<file path="config.mk">
export PLATFORM = asap7
export DESIGN_NAME = df_pingpong_buf
export DESIGN_NICKNAME = d
export VERILOG_FILES = /design/src/rtl/df_pingpong_buf.sv
export SDC_FILE = /design/constraint.sdc
export NUM_CORES = 1
export LEC_CHECK = 0
export BUFFER_PORTS_ARGS = -buffer_cell BUFx2_ASAP7_75t_R
export CAP_MARGIN = 15
export CELL_PAD_IN_SITES_DETAIL_PLACEMENT = 1
export CELL_PAD_IN_SITES_GLOBAL_PLACEMENT = 1
export CORE_AREA = 1 1 23 23.2
export CORNER = WC
export DETAILED_ROUTE_END_ITERATION = 10
export DIE_AREA = 0 0 24 24.2
export PLACE_DENSITY = 0.77
export RECOVER_POWER = 25
export SYNTH_ARGS = -nofsm -noshare
export SYNTH_HDL_FRONTEND = slang
export SYNTH_SLANG_ARGS = --single-unit
</file>
<file path="constraint.sdc">
# times in ps, capacitances in fF
create_clock -name clk -period 400 [get_ports clk]
set_input_delay 0 -clock clk [delete_from_list [all_inputs] [get_ports clk]]
set_output_delay 0 -clock clk [all_outputs]
set_load 1 [all_outputs]
</file>
<file path="src/rtl/df_pingpong_buf.sv">
// ----------------------------------------------------------------------------
// df_pingpong_buf
//   Two-bank ping-pong buffer between H.264-style reconstruction (writer, one
//   4x4 block per cycle) and the deblocking filter (reader, one 4-pixel row
//   per cycle). Each bank holds BLK_NUM blocks in an external single-port RAM
//   driven through active-low strobes. The writer fills bank wsel while the
//   reader drains bank rsel; wr_mb_done / rd_mb_done hand banks across.
//
//   Parameters
//     PIX_W   bits per pixel
//     BLK_NUM blocks per bank (1..32)
//     ADDR_W  RAM address width, BLK_NUM <= 2**ADDR_W
//
//   Ports
//     clk, reset_n                 clock, async active-low reset
//     wr_valid/wr_ready/wr_addr/wr_data/wr_mb_done   writer side
//     rd_req/rd_addr/rd_row/rd_mb_done/rd_avail      reader request side
//     rd_valid/rd_data             registered row, 2 cycles after request
//     ram{0,1}_wr_n/_rd_n/_addr/_din/_dout           external bank RAMs
//     err                          sticky protocol error
//
//   Build option
//     DF_PINGPONG_ERR_EN  when defined, handshake violations (request on an
//     unavailable bank, early mb_done) also set err; otherwise only
//     out-of-range block addresses do.
// ----------------------------------------------------------------------------

// Per-bank slice: ownership state machine plus the RAM port mux.
module df_pp_bank #(
    parameter int ADDR_W = 5,
    parameter int BLK_W  = 128
) (
    input  logic              clk,
    input  logic              reset_n,
    input  logic              wr_own,     // this bank is bank wsel
    input  logic              rd_own,     // this bank is bank rsel
    input  logic              wr_fire,
    input  logic              rd_fire,
    input  logic              wr_done,
    input  logic              rd_done,
    input  logic [ADDR_W-1:0] wr_addr,
    input  logic [ADDR_W-1:0] rd_addr,
    input  logic [BLK_W-1:0]  wr_data,
    output logic              is_empty,
    output logic              is_full,
    output logic              is_reading,
    output logic              ram_wr_n,
    output logic              ram_rd_n,
    output logic [ADDR_W-1:0] ram_addr,
    output logic [BLK_W-1:0]  ram_din
);
    typedef enum logic [1:0] {
        ST_EMPTY   = 2'd0,
        ST_FULL    = 2'd1,
        ST_READING = 2'd2
    } bank_st_e;

    bank_st_e state_q, state_d;
    logic     wr_hit, rd_hit;

    always_ff @(posedge clk or negedge reset_n) begin
        if (!reset_n) state_q <= ST_EMPTY;
        else          state_q <= state_d;
    end

    // Writer and reader never own the same bank in a legal state (writer
    // needs EMPTY, reader needs FULL/READING), so transitions cannot collide.
    always_comb begin
        state_d = state_q;
        case (state_q)
            ST_EMPTY:   if (wr_own && wr_done) state_d = ST_FULL;
            ST_FULL:    if (rd_own && rd_fire) state_d = ST_READING;
            ST_READING: if (rd_own && rd_done) state_d = ST_EMPTY;
            default:    state_d = ST_EMPTY;
        endcase
    end

    assign is_empty   = (state_q == ST_EMPTY);
    assign is_full    = (state_q == ST_FULL);
    assign is_reading = (state_q == ST_READING);

    // Strobes are forced high while reset is asserted, independent of inputs.
    assign wr_hit   = reset_n & wr_own & wr_fire;
    assign rd_hit   = reset_n & rd_own & rd_fire;
    assign ram_wr_n = ~wr_hit;
    assign ram_rd_n = ~rd_hit;
    assign ram_addr = wr_hit ? wr_addr : (rd_hit ? rd_addr : '0);
    assign ram_din  = wr_hit ? wr_data : '0;
endmodule

module df_pingpong_buf #(
    parameter int PIX_W   = 8,
    parameter int BLK_NUM = 26,
    parameter int ADDR_W  = 5
) (
    input  logic                clk,
    input  logic                reset_n,
    input  logic                wr_valid,
    output logic                wr_ready,
    input  logic [ADDR_W-1:0]   wr_addr,
    input  logic [16*PIX_W-1:0] wr_data,
    input  logic                wr_mb_done,
    input  logic                rd_req,
    input  logic [ADDR_W-1:0]   rd_addr,
    input  logic [1:0]          rd_row,
    input  logic                rd_mb_done,
    output logic                rd_avail,
    output logic                rd_valid,
    output logic [4*PIX_W-1:0]  rd_data,
    output logic                ram0_wr_n,
    output logic                ram0_rd_n,
    output logic [ADDR_W-1:0]   ram0_addr,
    output logic [16*PIX_W-1:0] ram0_din,
    input  logic [16*PIX_W-1:0] ram0_dout,
    output logic                ram1_wr_n,
    output logic                ram1_rd_n,
    output logic [ADDR_W-1:0]   ram1_addr,
    output logic [16*PIX_W-1:0] ram1_din,
    input  logic [16*PIX_W-1:0] ram1_dout,
    output logic                err
);
    localparam int BLK_W     = 16 * PIX_W;
    localparam int ROW_W     = 4 * PIX_W;
    localparam int NUM_BANKS = 2;
    localparam int RD_STAGES = 1;   // vld_pipe[0]: RAM access, [1]: rd_data

    typedef struct packed {
        logic       bank;
        logic [1:0] row;
    } rd_tag_t;

    logic                    wsel, rsel;
    logic [NUM_BANKS-1:0]    bank_empty, bank_full, bank_reading;
    logic [NUM_BANKS-1:0]    ram_wr_n_v, ram_rd_n_v;
    logic [ADDR_W-1:0]       ram_addr_v [NUM_BANKS];
    logic [BLK_W-1:0]        ram_din_v  [NUM_BANKS];
    logic                    wr_addr_ok, rd_addr_ok;
    logic                    wr_fire, rd_fire, wr_done_ok, rd_done_ok;
    logic                    err_set;
    logic [RD_STAGES:0]      vld_pipe;
    rd_tag_t                 tag_q;
    logic [3:0][ROW_W-1:0]   blk_rows;

    assign wr_addr_ok = (int'(wr_addr) < BLK_NUM);
    assign rd_addr_ok = (int'(rd_addr) < BLK_NUM);

    assign wr_ready = bank_empty[wsel];
    assign rd_avail = bank_full[rsel] | bank_reading[rsel];

    assign wr_fire    = wr_valid & wr_ready & wr_addr_ok;
    assign rd_fire    = rd_req & rd_avail & rd_addr_ok;
    assign wr_done_ok = wr_mb_done & wr_ready;
    // A bank is only released once the reader has actually started on it.
    assign rd_done_ok = rd_mb_done & bank_reading[rsel];

    for (genvar b = 0; b < NUM_BANKS; b++) begin : g_bank
        localparam logic ID = (b == 1);
        df_pp_bank #(.ADDR_W(ADDR_W), .BLK_W(BLK_W)) u_bank (
            .clk        (clk),
            .reset_n    (reset_n),
            .wr_own     (wsel == ID),
            .rd_own     (rsel == ID),
            .wr_fire    (wr_fire),
            .rd_fire    (rd_fire),
            .wr_done    (wr_done_ok),
            .rd_done    (rd_done_ok),
            .wr_addr    (wr_addr),
            .rd_addr    (rd_addr),
            .wr_data    (wr_data),
            .is_empty   (bank_empty[b]),
            .is_full    (bank_full[b]),
            .is_reading (bank_reading[b]),
            .ram_wr_n   (ram_wr_n_v[b]),
            .ram_rd_n   (ram_rd_n_v[b]),
            .ram_addr   (ram_addr_v[b]),
            .ram_din    (ram_din_v[b])
        );
    end

    assign ram0_wr_n = ram_wr_n_v[0];
    assign ram0_rd_n = ram_rd_n_v[0];
    assign ram0_addr = ram_addr_v[0];
    assign ram0_din  = ram_din_v[0];
    assign ram1_wr_n = ram_wr_n_v[1];
    assign ram1_rd_n = ram_rd_n_v[1];
    assign ram1_addr = ram_addr_v[1];
    assign ram1_din  = ram_din_v[1];

    // Bank selects. wr_mb_done and rd_mb_done act on different banks, so
    // both may land in the same cycle.
    always_ff @(posedge clk or negedge reset_n) begin
        if (!reset_n) begin
            wsel <= 1'b0;
            rsel <= 1'b0;
        end else begin
            if (wr_done_ok) wsel <= ~wsel;
            if (rd_done_ok) rsel <= ~rsel;
        end
    end

    // Read pipeline. The tag remembers which bank/row was asked for so that
    // a read issued just before rd_mb_done still returns the old bank's row.
    // Row 0 sits in the block MSBs, hence the inverted row index.
    assign blk_rows = tag_q.bank ? ram1_dout : ram0_dout;

    always_ff @(posedge clk or negedge reset_n) begin
        if (!reset_n) begin
            vld_pipe <= '0;
            tag_q    <= '0;
            rd_data  <= '0;
        end else begin
            vld_pipe <= {vld_pipe[RD_STAGES-1:0], rd_fire};
            if (rd_fire)     tag_q   <= '{bank: rsel, row: rd_row};
            if (vld_pipe[0]) rd_data <= blk_rows[~tag_q.row];
        end
    end

    assign rd_valid = vld_pipe[RD_STAGES];

    always_comb begin
        err_set = (wr_valid & ~wr_addr_ok) | (rd_req & ~rd_addr_ok);
`ifdef DF_PINGPONG_ERR_EN
        err_set = err_set
                | (rd_req     & ~rd_avail)
                | (wr_valid   & ~wr_ready)
                | (rd_mb_done & ~bank_reading[rsel])
                | (wr_mb_done & ~wr_ready);
`else
        err_set = err_set;
`endif
    end

    always_ff @(posedge clk or negedge reset_n) begin
        if (!reset_n)     err <= 1'b0;
        else if (err_set) err <= 1'b1;
    end
endmodule

</file>
---- After elaboration in Yosys (flattened, before gate mapping) ----
Index checks and enable logic that the tools add are counted.
storage, ports and cells
  input bits .............................. 402
  word-level logic and storage cells ...... 84
  register bits after elaboration ......... 44
  output and inout bits ................... 306
cells by class
  mux-type cells .......................... 23
  equality and inequality tests ........... 10
  $lt $le $gt $ge ......................... 5
  bitwise logic cells ..................... 27
  reductions and logical operators ........ 10
operators by type and width
  cell                                                                           count
  128-bit two-way mux                                                            3
  32-bit binary-select mux with 2-bit select                                     1
  32-bit two-way mux                                                             1
  5-bit two-way mux                                                              4
  1-bit AND                                                                      16
  2-bit two-way mux                                                              6
  2-bit != test (second input constant)                                          6
  2-bit case mux with 3 select lines                                             2
  5-bit less-than comparator (second input constant)                             2
  1-bit NOT                                                                      8
  1-bit logical AND                                                              6
  1-bit two-way mux                                                              6
  3-bit AND reduction                                                            2
  2-bit by 1-bit equality test with 1-bit output (second input constant)         2
  2-bit equality test (second input constant)                                    2
  2-bit zero test                                                                2
  1-bit by 2-bit less-than comparator with 1-bit output (second input constant)  2
  2-bit by 3-bit less-than comparator with 1-bit output (second input constant)  1
  2-bit NOT                                                                      1
  1-bit bitwise OR                                                               2

---- Depth between registers and ports, before layout ----
Gate-level depths: netlist of the first run.
  depth in word-level cells ............... 9
  depth in mapped cells ................... 7
  mapped depth without buffers ............ 5

---- By module ----
From an unflattened synthesis of the first run, not the netlist that was laid out.
second synthesis, totals
  cell total of the unflattened synthesis .. 1015
  area, all modules ....................... 104.364 um^2
by module, submodules not included
  module           cells each  area an instance (um^2)  times used  seq. area each (um^2)
  df_pingpong_buf  675         72.842                   1           15.163
  df_pp_bank       170         15.761                   2           0.758

---- Worst setup path before layout of the first run ----
Ideal clock, no wire load.
  path type ............................... flip-flop to output port
  from .................................... register g_bank[0].u_bank.state_q[1]
  to ...................................... output ram0_addr[0]
  cell stages (with the launch flop) ...... 7
  data required time ...................... 400.0 ps
  arrival ................................. 361.3 ps
  setup slack ............................. 38.7 ps
  path through ............................ DFFASRHQNx1 XOR2x2 AND2x4 OA211x2 BUFx6f AO32x1 BUFx3
on the way
  cells in the longest elaborated chain, start to end .. 9
RTL lines
  item                                                                                          RTL line  source
  from (decl)                                                                                   58        bank_st_e state_q, state_d;
  from (signal assigned)                                                                        63        else state_q <= state_d;
  2-bit by 1-bit equality test with 1-bit output / 2-bit equality test (equally long branches)  79, 80
  1-bit two-way mux (implied by the code) (2 in series)                                         148       assign rd_avail = bank_full[rsel] | bank_reading[rsel];
  1-bit bitwise OR                                                                              148
  1-bit AND (2 in series)                                                                       151       assign rd_fire = rd_req & rd_avail & rd_addr_ok;
  1-bit AND                                                                                     84        assign rd_hit = reset_n & rd_own & rd_fire;
  5-bit two-way mux                                                                             87        assign ram_addr = wr_hit ? wr_addr : (rd_hit ? rd_addr : '0);
  5-bit two-way mux (*)                                                                         87
  to (decl)                                                                                     112       output logic [ADDR_W-1:0] ram0_addr,
Every way passes the cells marked *; elsewhere a longest branch is shown, timed or not. The select of a mux whose other input is x is not followed.

---- Final worst setup path of the first run ----
  from .................................... register wsel
  to ...................................... output ram1_din[98]
on the way
  cells in the longest elaborated chain, start to end .. 6
RTL lines
  item                                                   RTL line  source
  from (decl)                                            132       logic wsel, rsel;
  from (signal assigned)                                 196       if (wr_done_ok) wsel <= ~wsel;
  1-bit two-way mux (implied by the code) (2 in series)  147       assign wr_ready = bank_empty[wsel];
  1-bit AND (2 in series)                                150       assign wr_fire = wr_valid & wr_ready & wr_addr_ok;
  1-bit AND (*)                                          83        assign wr_hit = reset_n & wr_own & wr_fire;
  128-bit two-way mux (*)                                88        assign ram_din = wr_hit ? wr_data : '0;
  to (decl)                                              118       output logic [16*PIX_W-1:0] ram1_din,
Marks and branches as above.

==> results of run 1 <==
[cell families (layout without fill, tap and decap cells)]
family,after synthesis,count (layout),share of synthesized area
flops,44,44,0.164
other cells,1,44,0.000430
simple gates,473,473,0.409
buf+inv,299,946,0.190
compound gates,187,188,0.233
xor+xnor,2,2,0.00315
[Yosys cell counts (2+ instances only)]
cell / n / share of area
AND3x1: 260 / 0.22
INVx1: 174 / 0.075
OA211x2: 134 / 0.15
NAND2x1: 133 / 0.11
BUFx2: 94 / 0.067
NOR2x1: 67 / 0.058
DFFASRHQNx1: 44 / 0.16
AO222x2: 32 / 0.055
AO32x1: 13 / 0.015
BUFx3: 12 / 0.010
BUFx12f: 11 / 0.028
AND2x2: 4 / 0.0034
BUFx6f: 4 / 0.0057
AND2x4: 2 / 0.0029
AO21x1: 2 / 0.0017
BUFx4f: 2 / 0.0023
INVx2: 2 / 0.0011
NOR2x2: 2 / 0.0029
OAI21x1: 2 / 0.0023
OR3x1: 2 / 0.0017
XOR2x2: 2 / 0.0032
[metal layers]
| metal | up-vias | global-route usage | wire length (µm) |
|---|---|---|---|
| M5 | 6 | 0.0888 | 736 |
| M2 | 6400 | 0.185 | 1590 |
| M1 | 4766 | - | - |
| M7 | - | 0 | 0 |
| M6 | 0 | 0 | 1 |
| M4 | 368 | 0.0912 | 1010 |
| M3 | 1119 | 0.204 | 2380 |
[timing repair]
| action | 4_1_cts | 5_1_grt |
|---|---|---|
| setup endpoints to repair | 269 | 267 |
| setup buffers | 6 | 0 |
| endpoints found under the hold margin | 6 | 0 |
| pin swaps | 15 | 3 |
| gates cloned | 1 | 0 |
| resized for setup | 39 | 56 |
| hold buffers | 6 | 0 |
[path summary, 6_finish.rpt]
check | endpoint | depth (start not counted) | slack, ps | start
worst min-delay path | g_bank[0].u_bank.state_q[1] | 4 | 1 | rd_mb_done
max in group asynchronous | rd_data[8] | 2 | 324 | reset_n
min in group asynchronous | g_bank[1].u_bank.state_q[1] | 2 | 2 | reset_n
worst max register to register | rd_data[4] | 6 | 10 | tag_q[0]
worst min register to register | vld_pipe[1] | 1 | 92 | vld_pipe[0]
worst max-delay path | ram1_din[98] | 6 | -11 | wsel
[power breakdown]
part	internal [mW]	switching, mW	total (mW)
Sequential	0.170	0.0211	0.192
Combinational	0.528	0.534	1.06
Clock	0.0384	0.0379	0.0763
Total	0.737	0.593	1.33
[per-stage QoR]
stage          area (µm²)  TNS [ps]  power, mW   util
2_1_floorplan         104         0       1.05      -
3_3_place_gp          152         0       1.21  0.318
3_5_place_dp          152         0       1.23  0.318
4_1_cts               156      -555       1.33  0.324
5_1_grt               157     -2435       1.39  0.327
6_report              157      -489       1.33  0.327
[state kept, by name (all words and copies together), names as in the netlist]
register and count:
wsel 1, rd_data 32, g_bank.u_bank.state_q 4, tag_q 3
rsel 1, vld_pipe 2, err 1
[final cells by class]
class | instances | area, µm²
Clock buffer | 7 | 1.02
Inverter | 176 | 7.76
Multi-Input combinational cell | 663 | 65.8
Sequential cell | 44 | 16.7
Tie cell | 44 | 1.92
Clock inverter | 1 | 0.102
Fill cell | 3229 | 323
Tap cell | 162 | 4.72
Timing Repair Buffer | 762 | 58.6
[worst min-delay path: cells and delay by family]
kind            cells  cell delay [ps]
buf+inv             2               50
compound gates      1               30
simple gates        1               15
==> metrics.txt, run 1 <==
status=complete, but fails checks; failing checks=negative setup slack; HPWL Detailed=about 5100 µm; Yosys cell types=29; via count=roughly 13,000; IO Pins=slightly above 700; total gr overflow=0; Main synth FF type=DFFASRHQNx1; FP Rows=81; register area share after synthesis=0.164; worst vdd ir=between 3 and 4 mV; largest net degree at the start of global routing=between 70 and 80; crit path cell chain=INVx1, AND3x1, BUFx6f, BUFx12f, AND3x1, BUFx3; Worst-Margin Slew=between 200 and 250 ps; worst skew pair latency=just over 70 ps; Root Driver=BUFx8; YS warnings=1; CP Launch Type=flop; Fin Clk Skew=about 3.7 ps; Maximum Capacitance Violations=0; first-pass iteration count of the detailed router=4; Slowest cell on crit path=DFFASRHQNx1; full die area=581 µm²; I/O Buffers=707; Cells after Synth=between 1,000 and 1,500; H-tree levels=2; final std cells w/o fill=~1,900; Placed Cells incl. Taps=about 1,800; # clock sinks=between 40 and 50; Crit path top cell by count=AND3x1; Final #Nets=between 2,000 and 2,500; Slew Limit Headroom=0.246; Async SR Flop Fraction=1.00; most frequent cells in the layout=BUFx2 (671), AND3x1 (259), INVx1 (173), OA211x2 (135), NAND2x1 (133); Core Region=around 480 µm²; setup ws final=-11.3 ps; Hold WC Path Type=in2reg; crit path DAT=411 ps; post-route ant nets=0; fin. max-slew vios=0; RSZ-0062 raised after global routing=true; CP peak stage delay=approximately 100 ps; vias in the first global route=12,400; CTS tree=built; Hold WS=1.27 ps; Max Fanout on Critical Path=43; fin crit share=1.03; first-pass GRT wire length=7940 µm; Top delay family on crit path=buffers and inverters; clock-pin slew of the registers on the worst-case setup and hold paths=around 26 ps; DIE WIDTH=approximately 24 µm; Min Clock Period, post-route=411 ps; Mapped Avg Cell Area=around 0.10 µm²; Place WS=14.3 ps; P&R area growth vs syn=53.9%; total wire length=around 5700 µm; Inserted Diodes=0; share of cells above drive strength 1=0.562; GRT Util Overall=0.114; die height=24.2 µm; Crit path required time=400 ps; Initial DRC Count=247; fmax=2430 MHz; Num CTS Buffers=5; Leakage=about 2100 nW; CP Capture Type=output port; most common cell after layout, fill and taps aside=BUFx2; deepest clock path buffer count=2; Hold Vio Cnt, Final=0; vias per inst=6.81; DR WL/cell=3.08 µm; Final setup viols=86; Worst Path Buf+Inv=4; Pwr Density=roughly 8500 nW/µm²; cell area after synthesis=102 µm²; Initial Util=0.212; synthesized flop and latch total=between 40 and 50; routability congestion estimate=between 0.6 and 0.7; DRC Markers=0; critical path type=reg2out
Power figures use the tool's default switching activity.
==> run 2, diff against run 1 <==
--- a/config.mk
+++ b/config.mk
@@ -11,10 +11,12 @@
 export CELL_PAD_IN_SITES_GLOBAL_PLACEMENT = 1
 export CORE_AREA = 1 1 23 23.2
 export CORNER = WC
+export CTS_BUF_LIST = BUFx16f_ASAP7_75t_R
 export DETAILED_ROUTE_END_ITERATION = 10
 export DIE_AREA = 0 0 24 24.2
 export PLACE_DENSITY = 0.77
 export RECOVER_POWER = 25
+export SLEW_MARGIN = 15
 export SYNTH_ARGS = -nofsm -noshare
 export SYNTH_HDL_FRONTEND = slang
 export SYNTH_SLANG_ARGS = --single-unit
==> run 2 against run 1 <==
Against the previous run:
- the flow finishes with violations (max-slew violations)
- global-route usage about the same
- count of clock-buffer cells in the layout down 2
- first-iteration DRC count down 2.0%
- worst setup slack better by 15 ps
- wire length rose by 0.23%
- register-to-register slack got worse by 3 ps
==> metrics.txt, run 2 (synthesis results as in run 1) <==
CP Launch Type=flop; Leakage=2040 nW (-2.8%); design area=156 µm² (-0.48%); critical path type=reg2out; Core Region=479 µm² (unchanged); Hold WC Path Type=in2reg; Initial DRC Count=242 (-2.0%); Top Registers=rd_data (32), g_bank.u_bank.state_q (4), tag_q (3); Max Fanout on Critical Path=36 (-16%); Fin Clk Skew=3.10 ps (-0.611 ps); crit path cell chain=INVx1, AND3x1, BUFx6f, BUFx10, AND3x1, BUFx2; Pwr Density=8700 nW/µm² (+2.3%); final setup TNS=0 ps (+489 ps); fin. max-slew vios=45 (+45); failing checks=max-slew violations; fin crit share=0.990 (-0.0381); # clock sinks=44 (unchanged); Final #Nets=2,096 (-0.095%); vias per inst=6.83 (+0.28%); Initial Util=0.212 (unchanged); CTS tree=built; total wire length=5730 µm (+0.23%); Final setup viols=0 (-100%); routability congestion estimate=0.604 (unchanged); # fillers=3,252 (+0.71%); dpl cell area=152 µm² (unchanged); Reg with most FFs=rd_data; Slowest cell on crit path=DFFASRHQNx1; P&R area growth vs syn=53.2%; Inserted Diodes=0 (unchanged); FP Rows=81 (unchanged); I/O Buffers=707 (unchanged); Root Driver=BUFx16f; full die area=581 µm² (unchanged); Num CTS Buffers=5 (unchanged); DIE WIDTH=24 µm (unchanged); RSZ-0062 raised after global routing=true; crit path DAT=396 ps (-15 ps); die height=24.2 µm (unchanged); fmax=2520 MHz (+3.8%); final std cells w/o fill=1,857 (-0.11%); Maximum Capacitance Violations=0 (unchanged); deepest clock path buffer count=2 (unchanged); total gr overflow=0 (unchanged); most frequent cells in the layout=BUFx2 (717), AND3x1 (259), INVx1 (175), OA211x2 (135), NAND2x1 (133); GRT Util Overall=0.114 (about the same); flop-to-flop setup slack=8 ps (-3 ps); Multi-input gate area=65.8 µm² (unchanged); largest net degree at the start of global routing=72 (unchanged); Min Clock Period, post-route=396 ps (-15.2 ps); Hold Vio Cnt, Final=0 (unchanged); Worst Path Buf+Inv=4 (unchanged); worst skew pair latency=57 ps (-14 ps); clock-pin slew of the registers on the worst-case setup and hold paths=17 ps (-10 ps); via count=12,700 (+0.17%); Slew Limit Headroom=-0.0528 (-0.299); worst vdd ir=3.22 mV (about the same); status=complete, but fails checks; HPWL Detailed=5070 µm (unchanged); total power=1.36 mW (+1.8%); IO Pins=708 (unchanged); H-tree levels=2 (unchanged); Placed Cells incl. Taps=1,838 (unchanged); Top delay family on crit path=buffers and inverters; vias in the first global route=12,300 (-0.68%); first-pass iteration count of the detailed router=4 (unchanged); share of cells above drive strength 1=0.560 (-0.00170); Crit path required time=400 ps (about the same); CP Capture Type=output port; DRC Markers=0 (unchanged); most common cell after layout, fill and taps aside=BUFx2; CP peak stage delay=98 ps (-3 ps); max FFs per register=32 (unchanged); Crit path top cell by count=AND3x1; first-pass GRT wire length=7940 µm (about the same); post-route ant nets=0 (unchanged); Worst-Margin Slew=337 ps (+95.7 ps); DR WL/cell=3.09 µm (+0.34%); register area=16.7 µm² (unchanged)
-- run 2: cell types whose count changed in the layout (fill, tap and decap cells not counted), moves of 2 or more --
cell / delta
BUFx8: -5
BUFx12f: -2
BUFx2: +46
BUFx16f: +5
INVx1: +2
BUFx3: -45
-- run 2: where the power goes --
group,internal [mW],total (mW),switching [mW],leakage (nW)
sequential,0.171,0.192,0.0212,101
combinational,0.515,1.05,0.533,1900
clock,0.0694,0.113,0.0433,37.8
-- run 2: area by class of cell --
cell class                 count  area share
multi-input combinational    663       0.422
timing repair buffer         760       0.367
sequential                    44       0.107
inverter                     176      0.0498
tap                          162      0.0303
tie                           44      0.0124
clock buffer                   5      0.0103
clock inverter                 3     0.00122
-- run 2: path summary, 6_finish.rpt --
path / end / depth (start not counted) / startpoint
worst max-delay path: ram1_din[73] / 6 / wsel
worst min-delay path: g_bank[1].u_bank.state_q[0] / 4 / wr_mb_done
worst max register to register: rd_data[9] / 4 / tag_q[2]
worst min register to register: vld_pipe[1] / 1 / vld_pipe[0]
max in group asynchronous: rd_data[8] / 2 / reset_n
min in group asynchronous: g_bank[0].u_bank.state_q[0] / 2 / reset_n
-- run 2: stage by stage --
| step | worst slack (ps) | hold slack (ps) | util |
|---|---|---|---|
| after floorplan | 38.7 | -28.2 | - |
| after global placement | 19.9 | 46.5 | 0.318 |
| after detailed placement | 14.3 | 47.5 | 0.318 |
| after CTS | -0.976 | 4.52 | 0.324 |
| after global routing | -8.04 | 7.50 | 0.325 |
| final | 3.90 | 8.67 | 0.325 |
-- run 2: what timing repair did --
action / CTS / global route
pin swaps: 12 / 2
setup endpoints to repair: 233 / 147
endpoints found under the hold margin: 4 / 0
gates resized for setup: 15 / 18
hold buffers: 3 / 0
cloned: 1 / 0
setup buffers: 5 / 2
-- run 2: worst register-to-register path, stage by stage, from the launching register on --
cell and delay (ps):
DFFASRHQNx1 111, BUFx4f 65, OA211x2 125, NOR2x1 20
AO222x2 38
-- run 2: routing by layer --
layer / track usage / wire length (µm)
M7: 0 / 0
M6: 0 / 0
M5: 0.0913 / 763
M4: 0.0904 / 1010
M3: 0.202 / 2350
M2: 0.186 / 1610
==> run 3, diff against run 2 <==
--- a/config.mk
+++ b/config.mk
@@ -14,6 +14,7 @@
 export CTS_BUF_LIST = BUFx16f_ASAP7_75t_R
 export DETAILED_ROUTE_END_ITERATION = 10
 export DIE_AREA = 0 0 24 24.2
+export MAX_ROUTING_LAYER = M5
 export PLACE_DENSITY = 0.77
 export RECOVER_POWER = 25
 export SLEW_MARGIN = 15
==> run 3 against run 2 <==
Against the previous run:
- the flow now finishes without violations
- cell count hardly changed
- combinational power hardly changed
- first-iteration DRC count is 32% higher
- clock power hardly changed
- worst hold slack worse by 2.8 ps
- power is 0.93% higher
- critical path depth is 1 lower
- cell area is 0.34% higher
- clock skew hardly changed
- die area stayed put
- worst setup slack worse by 2.5 ps
- sequential share of layout area hardly changed
- critical path type unchanged
==> metrics.txt, run 3 (synthesis results as in run 1) <==
reg-to-reg endpoint=rd_data[3]; status=complete, no violations; vias per inst=6.83 (about the same); Place WS=15.9 ps (+1.58 ps); H-tree levels=2 (unchanged); CTS tree=built; Final #Nets=2,097 (+0.048%); final setup TNS=0 ps (unchanged); first-pass iteration count of the detailed router=4 (unchanged); I/O Buffers=707 (unchanged); CP peak stage delay=109 ps (+10 ps); post-route ant nets=0 (unchanged); R2R cell count=6 (+2); # clock sinks=44 (unchanged); setup ws final=1.44 ps (-2.46 ps); CP Launch Type=flop; via count=12,700 (+0.047%); hold path cells=4 (unchanged); Min Clock Period, post-route=399 ps (+2.46 ps); Top Registers=rd_data (32), g_bank.u_bank.state_q (4), tag_q (3); Min-Delay Endpoint=g_bank[1].u_bank.state_q[0]; Hold WC Path Type=in2reg; total power=1.37 mW (+0.93%); final core occ=0.326 (+0.00110); total gr overflow=0 (unchanged); Pwr Density=8750 nW/µm² (+0.59%); M2 wire length=1700 µm (+5.5%); GRT Util Overall=0.148 (+0.0344); deepest clock path buffer count=2 (unchanged); Worst-Margin Slew=233 ps (-104 ps); max FFs per register=32 (unchanged); wire length on M3=2370 µm (+0.76%); dpl cell area=152 µm² (about the same); min-delay src=wr_mb_done; largest net degree at the start of global routing=72 (unchanged); CP Capture Type=output port; Hold WS=5.90 ps (-2.78 ps); Reg-to-Reg Start=tag_q[0]; Reg with most FFs=rd_data; first-pass GRT wire length=7920 µm (-0.21%); Fin Clk Skew=3.07 ps (-0.0307 ps); most common cell after layout, fill and taps aside=BUFx2; Slowest cell on crit path=DFFASRHQNx1; Max Fanout on Critical Path=6 (-83%); crit path cell chain=XOR2x2, AND2x4, OA211x2, AO32x1, BUFx3; die height=24.2 µm (unchanged); most frequent cells in the layout=BUFx2 (713), AND3x1 (259), INVx1 (173), OA211x2 (135), NAND2x1 (133); Hold Vio Cnt, Final=0 (unchanged); share of cells above drive strength 1=0.562 (+0.00144); flop-to-flop setup slack=10 ps (+2 ps); DR WL/cell=3.09 µm (about the same); Maximum Capacitance Violations=0 (unchanged); clock-pin slew of the registers on the worst-case setup and hold paths=17 ps (about the same); Core Region=479 µm² (unchanged); Leakage=2060 nW (+1.1%); crit path DAT=399 ps (+2 ps); worst vdd ir=2.95 mV (-8.4%); DRC Markers=0 (unchanged); Top delay family on crit path=compound AO/OA/AOI/OAI gates; HPWL Detailed=5070 µm (about the same); design area=156 µm² (+0.34%); routability congestion estimate=0.651 (+7.8%); Root Driver=BUFx16f; Final setup viols=0 (unchanged); Crit path required time=400 ps (about the same); Initial Util=0.212 (unchanged); final std cells w/o fill=1,858 (+0.054%); Inserted Diodes=0 (unchanged); Num CTS Buffers=5 (unchanged); DIE WIDTH=24 µm (unchanged); P&R area growth vs syn=53.7%; FP Rows=81 (unchanged); full die area=581 µm² (unchanged); RSZ-0062 raised after global routing=true; worst skew pair latency=58 ps (about the same); fin. max-slew vios=0 (-100%); Initial DRC Count=319 (+32%); CP Launch Point=g_bank[0].u_bank.state_q[0]; critical path type=reg2out; M4 WL post-DR=935 µm (-7.0%); fin crit share=0.996 (+0.00616); Worst Path Buf+Inv=1 (-3); total wire length=5740 µm (+0.10%); IO Pins=708 (unchanged); vias in the first global route=12,200 (-0.78%); fmax=2510 MHz (-0.62%); Slew Limit Headroom=0.273 (+0.326); Placed Cells incl. Taps=1,838 (unchanged)
-- run 3: timing repair --
| action | CTS | global route |
|---|---|---|
| setup buffers | 5 | 3 |
| pin swaps | 13 | 4 |
| endpoints found under the hold margin | 4 | 0 |
| gates cloned | 1 | 0 |
| setup endpoints to repair | 237 | 136 |
| hold buffers | 3 | 0 |
| gates resized for setup | 30 | 15 |
-- run 3: cell type report --
cell class                 instances  area, µm²
fill                            3221        323
multi-input combinational        663       65.8
timing repair buffer             761       57.6
sequential                        44       16.7
inverter                         176       7.74
tap                              162       4.72
tie                               44       1.92
clock buffer                       5       1.60
clock inverter                     3      0.233
-- run 3: worst max path at each step --
| stage | to | slack [ps] | depth (start not counted) |
|---|---|---|---|
| final | ram0_addr[3] | 1 | 5 |
| after global routing | ram0_addr[1] | -13 | 5 |
| after CTS | ram0_addr[1] | -13 | 5 |
| after detailed placement | rd_data[18] | 16 | 5 |
| after global placement | rd_data[1] | 21 | 4 |
| after floorplan | ram0_addr[0] | 39 | 6 |
-- run 3: power breakdown --
group | switching, mW | internal (mW)
clock | 0.0460 | 0.0700
combinational | 0.535 | 0.523
sequential | 0.0213 | 0.171
-- run 3: routing by layer --
layer / part of all wire / up-vias / GRT usage
M7: 0 / - / -
M6: 0 / 0 / -
M5: 0.13 / 0 / 0.0875
M4: 0.16 / 363 / 0.0729
M3: 0.41 / 1173 / 0.201
M2: 0.30 / 6387 / 0.206
M1: - / 4764 / -
-- run 3: tightest hold or removal path, stage by stage --
cell	delay, ps
BUFx2	26
INVx1	14
OA21x2	31
AOI211x1	13
